File: src/rtl/subkey_h_powers_reader.sv
// Subkey H powers reader: snapshots the H^1..H^MAX_POWER bus and serves powers as a stream or as
// indexed reads. Define SUBKEY_READER_ZEROIZE_EN to clear key material on reset and invalidation.
module subkey_h_powers_reader #(
    parameter int unsigned NB_DATA   = 128,
    parameter int unsigned MAX_POWER = 2,
    parameter int unsigned NB_INDEX  = 8
) (
    input  logic                         i_clock,
    input  logic                         i_reset,
    input  logic [MAX_POWER*NB_DATA-1:0] i_h_power_bus,
    input  logic                         i_powers_ready,
    input  logic                         i_valid,
    input  logic                         i_start,
    input  logic                         i_req,
    input  logic [NB_INDEX-1:0]          i_req_index,
    input  logic                         i_ready,
    output logic [NB_DATA-1:0]           o_power,
    output logic [NB_INDEX-1:0]          o_power_index,
    output logic                         o_power_valid,
    output logic                         o_loaded,
    output logic                         o_busy,
    output logic                         o_done,
    output logic                         o_req_error,
    output logic                         o_abort
);

`ifdef SUBKEY_READER_ZEROIZE_EN
    localparam bit Zeroize = 1'b1;
`else
    localparam bit Zeroize = 1'b0;
`endif

    if (NB_DATA != 128 || MAX_POWER < 1 || (NB_INDEX < 31 && (2 ** NB_INDEX) <= MAX_POWER))
    begin : g_bad_config
        $error("subkey_h_powers_reader: unsupported parameter combination");
    end

    typedef enum logic [1:0] {StEmpty, StLoaded, StStream, StSingle} state_e;

    state_e                         state_q, state_d;
    logic                           ready_q;
    logic [MAX_POWER*NB_DATA-1:0]   snap_q, snap_d, src;
    logic [NB_DATA-1:0]             power_q, power_d;
    logic [NB_INDEX-1:0]            index_q, index_d;
    logic                           valid_q, valid_d, loaded_q, loaded_d;
    logic                           done_q, done_d, err_q, err_d, abort_q, abort_d;
    logic                           rise, fall, take, req_ok;

    function automatic logic [NB_DATA-1:0] pick(input logic [MAX_POWER*NB_DATA-1:0] bus,
                                                input logic [NB_INDEX-1:0]          k);
        pick = '0;
        for (int unsigned j = 1; j <= MAX_POWER; j++) begin
            if (k == NB_INDEX'(j)) pick = bus[j*NB_DATA-1 -: NB_DATA];
        end
    endfunction

    assign rise   = i_powers_ready & ~ready_q;
    assign fall   = ~i_powers_ready & ready_q;
    // i_valid qualification is applied at the registers, so it is left out here.
    assign take   = valid_q & i_ready;
    assign req_ok = (i_req_index != '0) && (i_req_index <= NB_INDEX'(MAX_POWER));

    always_comb begin
        state_d  = state_q;
        snap_d   = snap_q;
        power_d  = power_q;
        index_d  = index_q;
        valid_d  = valid_q;
        loaded_d = loaded_q;
        done_d   = 1'b0;
        err_d    = 1'b0;
        abort_d  = 1'b0;
        src      = snap_q;
        unique case (state_q)
            StEmpty: begin
                if (rise) begin
                    snap_d   = i_h_power_bus;
                    loaded_d = 1'b1;
                    state_d  = StLoaded;
                end
                if (i_start || i_req) err_d = 1'b1;
            end
            StLoaded: begin
                if (fall) begin
                    loaded_d = 1'b0;
                    state_d  = StEmpty;
                    err_d    = i_start | i_req;
                    if (Zeroize) begin
                        snap_d  = '0;
                        power_d = '0;
                    end
                end else begin
                    // A request coinciding with a re-capture is served from the fresh bus.
                    if (rise) begin
                        snap_d = i_h_power_bus;
                        src    = i_h_power_bus;
                    end
                    if (i_start) begin
                        index_d = NB_INDEX'(1);
                        power_d = pick(src, NB_INDEX'(1));
                        valid_d = 1'b1;
                        state_d = StStream;
                    end else if (i_req) begin
                        if (req_ok) begin
                            index_d = i_req_index;
                            power_d = pick(src, i_req_index);
                            valid_d = 1'b1;
                            state_d = StSingle;
                        end else begin
                            err_d = 1'b1;
                        end
                    end
                end
            end
            StStream, StSingle: begin
                if (fall || rise) begin
                    valid_d  = 1'b0;
                    abort_d  = 1'b1;
                    loaded_d = 1'b0;
                    state_d  = StEmpty;
                    if (Zeroize) begin
                        snap_d  = '0;
                        power_d = '0;
                    end
                end else if (take) begin
                    if (state_q == StSingle || index_q == NB_INDEX'(MAX_POWER)) begin
                        valid_d = 1'b0;
                        done_d  = (state_q == StStream);
                        state_d = StLoaded;
                    end else begin
                        index_d = index_q + NB_INDEX'(1);
                        power_d = pick(snap_q, index_q + NB_INDEX'(1));
                    end
                end
            end
        endcase
    end

    always_ff @(posedge i_clock) begin
        if (i_reset) begin
            state_q  <= StEmpty;
            ready_q  <= 1'b0;
            power_q  <= '0;
            index_q  <= '0;
            valid_q  <= 1'b0;
            loaded_q <= 1'b0;
            done_q   <= 1'b0;
            err_q    <= 1'b0;
            abort_q  <= 1'b0;
        end else if (i_valid) begin
            state_q  <= state_d;
            ready_q  <= i_powers_ready;
            power_q  <= power_d;
            index_q  <= index_d;
            valid_q  <= valid_d;
            loaded_q <= loaded_d;
            done_q   <= done_d;
            err_q    <= err_d;
            abort_q  <= abort_d;
        end
    end

    // The snapshot is only wiped by reset when zeroization is enabled.
    always_ff @(posedge i_clock) begin
        if (i_reset) begin
            if (Zeroize) snap_q <= '0;
        end else if (i_valid) begin
            snap_q <= snap_d;
        end
    end

    assign o_power       = power_q;
    assign o_power_index = index_q;
    assign o_power_valid = valid_q;
    assign o_loaded      = loaded_q;
    assign o_busy        = (state_q == StStream) || (state_q == StSingle);
    assign o_done        = done_q;
    assign o_req_error   = err_q;
    assign o_abort       = abort_q;

endmodule

File: config.mk
export PLATFORM = asap7
export DESIGN_NAME = subkey_h_powers_reader
export DESIGN_NICKNAME = d
export VERILOG_FILES = /design/src/rtl/subkey_h_powers_reader.sv
export SDC_FILE = /design/constraint.sdc
export NUM_CORES = 1
export LEC_CHECK = 0
export BUFFER_PORTS_ARGS = -buffer_cell BUFx2_ASAP7_75t_R
export CORE_MARGIN = 0.75
export CORE_UTILIZATION = 30
export CORNER = BC
export CTS_BUF_LIST = BUFx8_ASAP7_75t_R BUFx16f_ASAP7_75t_R
export CTS_CLUSTER_SIZE = 40
export DETAILED_ROUTE_END_ITERATION = 8
export RECOVER_POWER = 50
export SLEW_MARGIN = 25
export SYNTH_ARGS = -nofsm -noshare
export SYNTH_HDL_FRONTEND = slang
export SYNTH_SLANG_ARGS = --single-unit
File: constraint.sdc
# times in ps, capacitances in fF
create_clock -name i_clock -period 460 [get_ports i_clock]
set_clock_uncertainty 10 [all_clocks]
set_input_delay 69 -clock i_clock [delete_from_list [all_inputs] [get_ports i_clock]]
set_output_delay 69 -clock i_clock [all_outputs]
set_load 0.5 [all_outputs]
==> results of run 1 <==
stage by stage:
stage          utilization, %  instance area (sq um)  hold slack [ps]  setup slack [ps]  power, mW
2_1_floorplan               -                    330             33.9               174       2.77
6_report                 35.6                    388             7.45              90.6       4.03
3_3_place_gp             32.7                    356             37.4              83.3       2.94
3_5_place_dp             32.7                    356             37.4              82.8       2.94
4_1_cts                  35.5                    387            0.221               103       4.05
5_1_grt                  35.6                    388             1.85              75.9       4.15
logic make-up (layout without fill, tap and decap cells):
family                 Yosys count  in the layout  synth area share [%]
buffers and inverters          689           1238                  11.9
AO/OA/AOI/OAI                  940            940                  30.4
flip-flops                     400            400                  35.4
AND/OR/NAND/NOR                825            825                  22.0
XOR/XNOR                         6              6                 0.292
state kept, by name, summed over array words and instances (netlist names):
name	cells
ready_q	1
snap_q	256
o_loaded	1
o_power_index	8
o_power_valid	1
o_done	1
o_power	128
state_q	2
o_req_error	1
o_abort	1
worst max-delay path, delay by kind of cell (launching register included):
family | cells | cell delay, ps
and+or+nand+nor | 3 | 121
buffers and inverters | 1 | 101
DFF | 1 | 76
AOI/OAI and AO/OA | 1 | 20
placed cells by master, fill, tap and decap left out, drive strengths merged, types with 3 or more instances in the layout:
cell type	n
AOI21	3
OR3	7
OA21	138
AND5	3
OR4	3
XNOR2	5
AND3	392
NAND2	10
OR2	5
DFFHQN	400
AND4	3
AND2	134
AO21	520
INV	420
BUF	818
OA211	11
AO221	259
OR5	3
NOR2	263
layer usage:
layer	global-route usage (%)	vias up
M1	-	10900
M2	21.6	14800
M3	18.6	1915
M4	2.24	334
M5	2.84	0
M6	0	0
M7	0	-
power groups by stage:
stage	combinational (mW)	clock, mW	sequential [mW]
floorplan	0.924	0	1.84
global placement	1.08	0	1.86
detailed placement	1.09	0	1.86
CTS	1.15	1.08	1.82
global route	1.21	1.12	1.83
finish	1.15	1.06	1.81
cell usage after synthesis, types with 2 or more instances:
library cell | count | share of area [%]
OA211x2 | 11 | 0.39
BUFx6f | 7 | 0.31
BUFx3 | 14 | 0.37
AND3x1 | 392 | 10
NOR2x1 | 263 | 7.0
XNOR2x2 | 5 | 0.24
OR2x2 | 5 | 0.13
AO21x1 | 520 | 14
DFFHQNx1 | 400 | 35
OA21x2 | 138 | 4.3
AND5x1 | 3 | 0.11
NAND2x1 | 10 | 0.27
AO221x1 | 259 | 11
NAND3x1 | 2 | 0.097
AND4x1 | 3 | 0.093
INVx1 | 409 | 5.4
OR3x1 | 7 | 0.19
AOI21x1 | 3 | 0.11
BUFx2 | 258 | 5.7
OR4x1 | 2 | 0.062
AOI211x1 | 2 | 0.11
OAI21x1 | 2 | 0.071
OR5x1 | 3 | 0.11
AND2x2 | 134 | 3.6
path summary, 6_finish.rpt:
path	end	slack (ps)	depth (start not counted)
min	snap_q[18]	7	3
max	snap_q[244]	91	5
max reg2reg	snap_q[244]	91	5
min reg2reg	o_done	38	2
final cells by class:
type	instances	area share (%)
repair buffers	786	15.5
inverters	409	4.62
clock buffers	32	2.31
flip-flops and latches	400	30.1
clock inverters	11	0.210
multi-input cells	1771	45.0
well taps	306	2.30
==> impl_metrics.py, run 1 <==
metrics = {
    "run_status": {
        "status": "complete, but fails checks",
        "violations": "slew limit",
    },
    "power_and_ir_drop": {
        "p_sw_share_pct": 29.9,
        "pwr-share-comb_pct": 28.6,
        "ir_drop_mv": 3.54,
        "switchingPower_mw": 1.21,
        "p_leak_nw": 239,
        "cellPowerDensity_nw_per_um2": 10400,
        "p_int_mw": 2.83,
        "clockPowerShare_pct": 26.4,
        "pwr-share-seq_pct": 45.0,
    },
    "setup_path": {
        "critPathLaunch": "ready_q",
        "r2r-start": "ready_q",
        "arrival_ps": 429,
        "cp.required_ps": 519,
        "worstSetupPathType": "reg2reg",
        "slowest_delay_ps": 101,
        "critPathCaptureType": "flip-flop",
        "start_kind": "flip-flop",
        "crit_fanout": 64,
        "crit_slowest_cell": "BUFx2",
        "path_cells": "AND2x2, AND4x1, BUFx2, NOR2x1, AO21x1",
    },
    "floorplan": {
        "initial_core_util_pct": 30.2,
        "die_x_um": 34.7,
        "die-area_sq_um": 1200,
        "design.portCount": 413,
        "die_h_um": 34.7,
        "core_area_sq_um": 1090,
        "rows": 122,
    },
    "synth": {
        "synth.avg_cell_area_sq_um": 0.115,
        "syn-instance-count": 2860,
        "yosys_warnings": 1,
        "synth_async_sr_flop_share_pct": 0,
        "netlist_area_sq_um": 330,
        "synth.distinct_cells": 32,
        "synthFlopType": "DFFHQNx1",
        "synth.net_count": 3131,
        "yosysSeqAreaShare_pct": 35.4,
        "synth_seq_cells": 400,
    },
    "cells_and_area": {
        "fillerInstances": 5268,
        "seq_area_sq_um": 117,
        "drive_gt1_share_pct": 33.3,
        "multi_input_area_sq_um": 175,
        "syn_to_final_growth_pct": 17.7,
        "fin_cells": 3715,
        "diodes": 0,
        "nNetsFinal": 3663,
    },
    "sta": {
        "rsz0062_at_grt": "false",
        "hold_viol": 0,
        "slew_viol_final": 17,
        "setup_violations": 0,
        "slew_headroom_pct": -2.36,
        "period_share_pct": 80.3,
        "fmax_mhz": 2710,
        "worst_pin_slew_ps": 328,
        "fin_setup_tns_ps": 0,
        "layout_min_cycle_time_ps": 369,
    },
    "min_path": {
        "hold_path_class": "in2reg",
        "hold_start": "i_h_power_bus[18]",
    },
    "grt": {
        "grt_usage_pct": 9.28,
        "grt_pass1_vias": 24800,
        "grt_max_degree": 142,
        "grt_pass1_wl_um": 14100,
        "grt_remaining_overflow": 0,
    },
    "drt": {
        "wl_m4_um": 998,
        "wl_m2_um": 3730,
        "first_pass_iters": 5,
        "num_vias": 27900,
        "drt-total-wl_um": 9680,
        "drtAntennaViolNets": 0,
        "m3_length_um": 4450,
        "routed_via_density": 7.52,
        "drt_iter0_markers": 894,
        "wire_per_inst_um": 2.60,
        "highest_layer": "M5",
        "drc": 0,
    },
    "clock_network": {
        "cts_buffers": 24,
        "cts_resized": 0,
        "cts-root-buf": "BUFx8",
        "clock_path_buffers": 3,
        "cts.clk_slew.worst_paths_ps": 16,
        "postCtsSetupBuffers": 0,
        "clock_sinks": 400,
        "cts_hold_buf": 293,
        "clock_latency_ps": 78,
        "htreeDepth": 1,
        "cts_tree": "built",
    },
    "placed_design": {
        "dp.cells": 3375,
        "port_buffers": 412,
        "globalplace.congestion": 0.549,
        "dp_hpwl_um": 6310,
    },
    "run": {
        "cap_viol_max_count": 0,
    },
}
Power figures use the tool's default switching activity.
==> run 2, diff against run 1 <==
Clock period 460 ps to 350 ps, I/O delays scaled along.
==> run 2 against run 1 <==
Against the previous run: the flow now finishes without violations; critical path depth increased by 2; sequential cell count unchanged; first-iteration DRC count decreased by 0.11%; wire length increased by 7.3%; power increased by 36%; largest power group unchanged; highest routed layer unchanged.
==> impl_metrics.py, run 2 (synthesis gave the netlist of run 1 again) <==
metrics = {
    "cells_and_area": {
        "regMostFlops": "snap_q",
        "final_cell_area_sq_um": 418,
        "nNetsFinal": 4042,
        "largest_register_ffs": 256,
        "layout_commonest_cell": "BUFx2",
        "fin_util_pct": 38.3,
        "fin_cells": 4094,
        "syn_to_final_growth_pct": 26.6,
        "drive_gt1_share_pct": 39.8,
        "diodes": 0,
        "mostFrequentLayoutCells": "BUFx2 (1084), AO21x1 (520), INVx1 (415)",
    },
    "clock_network": {
        "cts.clk_slew.worst_paths_ps": 15,
        "htreeDepth": 1,
        "clock_path_buffers": 3,
        "cts_tree": "built",
        "cts_resized": 0,
        "cts-root-buf": "BUFx8",
        "clock_sinks": 400,
        "cts_buffers": 24,
        "clock_latency_ps": 80,
    },
    "setup_path": {
        "timing.rr.end": "o_power[47]",
        "r2r-start": "state_q[1]",
        "critPathCaptureType": "flip-flop",
        "crit_fanout": 69,
        "path_depth": 7,
        "r2r_cells": 7,
        "crit_path_end": "o_power[47]",
        "crit_slowest_cell": "DFFHQNx3",
        "arrival_ps": 401,
        "cp.required_ps": 410,
        "start_kind": "flip-flop",
        "cp_num_buf_inv": 4,
        "worstSetupPathType": "reg2reg",
        "ff2ff_setup_slack_ps": 9,
        "slowest_delay_ps": 58,
        "path_cells": "INVx3, BUFx6f, BUFx16f, BUFx16f, AO221x1, AND3x1, OA21x2",
        "cp_top_family": "buffers and inverters",
        "crit_path_frequent_cell": "BUFx16f",
        "critPathLaunch": "state_q[1]",
    },
    "floorplan": {
        "initial_core_util_pct": 30.2,
        "die_x_um": 34.7,
        "rows": 122,
        "design.portCount": 413,
        "die_h_um": 34.7,
        "core_area_sq_um": 1090,
        "die-area_sq_um": 1200,
    },
    "grt": {
        "grt_use_m2_pct": 23.5,
        "grt_pass1_vias": 27300,
        "grt_usage_pct": 10.0,
        "busiest_layer": "M2",
        "grt_pass1_wl_um": 15300,
        "use_m3_pct": 20.7,
        "grt_remaining_overflow": 0,
        "grt_util_m4_pct": 2.15,
        "grt_max_degree": 145,
    },
    "min_path": {
        "holdPathStages": 4,
        "hold_path_class": "in2reg",
    },
    "power_and_ir_drop": {
        "p_leak_nw": 258,
        "pwr-share-seq_pct": 43.4,
        "p_int_mw": 3.84,
        "switchingPower_mw": 1.65,
        "p_sw_share_pct": 30.1,
        "pwr-share-comb_pct": 31.7,
        "cellPowerDensity_nw_per_um2": 13100,
        "p_total_mw": 5.49,
        "clockPowerShare_pct": 24.8,
        "ir_drop_mv": 5.45,
    },
    "sta": {
        "slew_headroom_pct": 37.3,
        "worst_pin_slew_ps": 200,
        "hold_viol": 0,
        "layout_min_cycle_time_ps": 341,
        "fin_setup_tns_ps": 0,
        "slew_viol_final": 0,
        "fin_ws_ps": 8.81,
        "setup_violations": 0,
        "fin_hold_ws_ps": 5.37,
        "period_share_pct": 97.5,
        "rsz0062_at_grt": "false",
        "fmax_mhz": 2930,
    },
    "placed_design": {
        "dp_hpwl_um": 6440,
        "dp_slack_ps": 23.8,
        "port_buffers": 412,
        "dp.cells": 3392,
        "placed_area_sq_um": 360,
        "globalplace.congestion": 0.547,
    },
    "drt": {
        "wire_per_inst_um": 2.54,
        "drc": 0,
        "num_vias": 30000,
        "routed_via_density": 7.32,
        "first_pass_iters": 5,
        "drt-total-wl_um": 10400,
        "drtAntennaViolNets": 0,
        "drt_iter0_markers": 893,
    },
    "run": {
        "cap_viol_max_count": 0,
    },
    "run_status": {
        "status": "complete, no violations",
    },
}
-- run 2: changes by cell type in the layout (fill, tap and decap cells not counted), sizes merged --
| cell | before | now |
|---|---|---|
| CKINVDC | 0 | 1 |
| INV | 420 | 423 |
| BUF | 818 | 1193 |
-- run 2: layer usage --
metal	part of all wire [%]	routed length, um
M2	37	3860
M4	12	1200
M7	0	0
M3	47	4900
M5	4.1	424
M6	0	0
-- run 2: how the worst min path moves through the flow --
| stage | from | end |
|---|---|---|
| 6_report | i_h_power_bus[51] | snap_q[51] |
| 3_5_place_dp | o_done | o_done |
| 2_1_floorplan | o_done | o_done |
| 4_1_cts | i_h_power_bus[44] | snap_q[44] |
| 3_3_place_gp | o_done | o_done |
| 5_1_grt | i_h_power_bus[175] | snap_q[175] |
-- run 2: tightest hold or removal path: cells and delay by family --
kind,cells,cell delay (ps)
AOI/OAI and AO/OA,1,14
buffers and inverters,3,37
-- run 2: cell type report --
cell class / count / area, sq um
inverters: 409 / 17.9
flip-flops and latches: 400 / 117
repair buffers: 1165 / 89.8
fillers: 5405 / 673
multi-input cells: 1771 / 175
clock inverters: 15 / 1.11
well taps: 306 / 8.92
clock buffers: 28 / 8.40
-- run 2: timing repair --
action                                  CTS  global route
hold buffers                            654             0
hold endpoints to repair                264             0
setup buffers                             0             0
endpoints found under the setup margin    0             0
-- run 2: power by group through the flow --
stage / clock, mW / combinational (mW) / sequential [mW]
floorplan: 0 / 1.21 / 2.42
global placement: 0 / 1.45 / 2.44
detailed placement: 0 / 1.45 / 2.44
CTS: 1.38 / 1.73 / 2.38
global route: 1.43 / 1.82 / 2.40
finish: 1.36 / 1.74 / 2.38
==> run 3, diff against run 2 <==
Settings changed: CELL_PAD_IN_SITES_DETAIL_PLACEMENT set to 1, CELL_PAD_IN_SITES_GLOBAL_PLACEMENT set to 1, PLACE_DENSITY_LB_ADDON set to 0.1.
==> run 3 against run 2 <==
Against the previous run: sequential power barely moved; combinational power rose by 2%; die area did not move; non-clock buffer count fell by 10; fmax rose by 5.7%; wire length rose by 14%; the flow now finishes with violations (capacitance limit, slew limit); clock-buffer cell count rose by 5; via count rose by 2.1%.
==> impl_metrics.py, run 3 (synthesis gave the netlist of run 1 again) <==
metrics = {
    "sta": {
        "layout_min_cycle_time_ps": 323,
        "worst_pin_slew_ps": 458,
        "slew_viol_final": 140,
        "hold_viol": 0,
        "period_share_pct": 92.2,
        "fin_ws_ps": 27.3,
        "fin_setup_tns_ps": 0,
        "rsz0062_at_grt": "false",
        "setup_violations": 0,
        "fin_hold_ws_ps": 5.00,
        "slew_headroom_pct": -43.0,
        "fmax_mhz": 3100,
    },
    "setup_path": {
        "arrival_ps": 379,
        "crit_path_frequent_cell": "BUFx2",
        "start_kind": "primary input",
        "worstSetupPathType": "in2reg",
        "cp_num_buf_inv": 4,
        "cp.required_ps": 406,
        "crit_fanout": 139,
        "path_cells": "BUFx2, BUFx2, INVx3, BUFx2, OA211x2",
        "critPathCaptureType": "flip-flop",
        "path_depth": 5,
        "crit_slowest_cell": "BUFx2",
        "slowest_delay_ps": 144,
        "cp_top_family": "buffers and inverters",
        "r2r_cells": 7,
    },
    "clock_network": {
        "postCtsSetupBuffers": 0,
        "clock_latency_ps": 75,
        "clock_sinks": 400,
        "cts_buffers": 25,
        "clock_path_buffers": 3,
        "cts-root-buf": "BUFx8",
        "htreeDepth": 1,
        "cts.clk_slew.worst_paths_ps": 14,
        "cts_tree": "built",
        "cts_resized": 0,
    },
    "drt": {
        "drc": 0,
        "routed_via_density": 7.49,
        "num_vias": 30600,
        "wl_m2_um": 4790,
        "first_pass_iters": 5,
        "drt-total-wl_um": 11800,
        "m3_length_um": 5780,
        "drt_iter0_markers": 746,
        "wire_per_inst_um": 2.89,
        "wl_m4_um": 867,
        "drtAntennaViolNets": 0,
    },
    "cells_and_area": {
        "layout_commonest_cell": "BUFx2",
        "fin_cells": 4086,
        "diodes": 0,
        "largest_register_ffs": 256,
        "syn_to_final_growth_pct": 26.3,
        "nNetsFinal": 4033,
        "mostFrequentLayoutCells": "BUFx2 (1090), AO21x1 (520), INVx1 (410)",
        "regMostFlops": "snap_q",
        "drive_gt1_share_pct": 39.8,
        "fin_util_pct": 38.2,
    },
    "placed_design": {
        "dp.cells": 3372,
        "dp_slack_ps": 32.3,
        "port_buffers": 412,
        "dp_hpwl_um": 7060,
        "globalplace.congestion": 0.558,
    },
    "grt": {
        "grt_remaining_overflow": 0,
        "grt_pass1_vias": 29500,
        "grt_usage_pct": 11.4,
        "grt_pass1_wl_um": 17100,
        "grt_max_degree": 191,
    },
    "floorplan": {
        "die-area_sq_um": 1200,
        "initial_core_util_pct": 30.2,
        "rows": 122,
        "core_area_sq_um": 1090,
        "die_x_um": 34.7,
        "design.portCount": 413,
        "die_h_um": 34.7,
    },
    "min_path": {
        "hold_path_class": "in2reg",
        "holdPathStages": 4,
    },
    "power_and_ir_drop": {
        "ir_drop_mv": 5.27,
        "cellPowerDensity_nw_per_um2": 13500,
        "p_leak_nw": 256,
    },
    "run": {
        "cap_viol_max_count": 1,
    },
    "run_status": {
        "violations": "capacitance limit, slew limit",
        "status": "complete, but fails checks",
    },
}
run 3: cell count changes in the layout (fill, tap and decap cells not counted), moves of 2 or more:
cell / previous run / this run
BUFx3: 42 / 31
INVx3: 3 / 6
BUFx2: 1084 / 1090
BUFx6f: 31 / 29
BUFx16f: 29 / 26
BUFx8: 4 / 8
INVx1: 415 / 410
run 3: repair_timing:
item | CTS | global route
hold endpoints to repair | 262 | 1
hold buffers | 667 | 1
setup endpoints to repair | 0 | 0
run 3: final timing paths:
kind / endpoint / start / slack [ps]
setup reg to reg: snap_q[233] / state_q[1] / 31
setup / recovery: o_power_index[6] / i_reset / 27
hold reg to reg: o_done / o_done / 36
hold / removal: o_power_index[0] / i_req_index[0] / 5
run 3: power by group:
| part | switching [mW] | internal (mW) |
|---|---|---|
| logic | 0.809 | 0.966 |
| registers | 0.203 | 2.19 |
| clock network | 0.686 | 0.771 |
run 3: layer usage:
layer	global-route usage, %	vias up	share of wire, %
M1	-	11600	-
M6	0	0	0
M3	24.3	1678	49
M4	1.86	292	7.3
M5	2.06	0	3.2
M2	27.0	17000	41
M7	0	-	0
run 3: area by class of cell:
cell class,count,area (sq um)
multi-input cells,1771,175
clock inverters,12,0.758
well taps,306,8.92
fillers,7086,674
clock buffers,33,9.42
repair buffers,1155,88.2
inverters,409,17.9
flip-flops and latches,400,117
run 3: tightest hold or removal path, delay by kind of cell:
family                 cells  cell delay, ps
AOI/OAI and AO/OA          2              28
buffers and inverters      2              21
run 3: per-stage QoR:
step | power [mW] | instance area (sq um)
finish | 5.62 | 417
global route | 5.80 | 417
CTS | 5.64 | 417
detailed placement | 3.91 | 358
global placement | 3.89 | 358
floorplan | 3.63 | 330
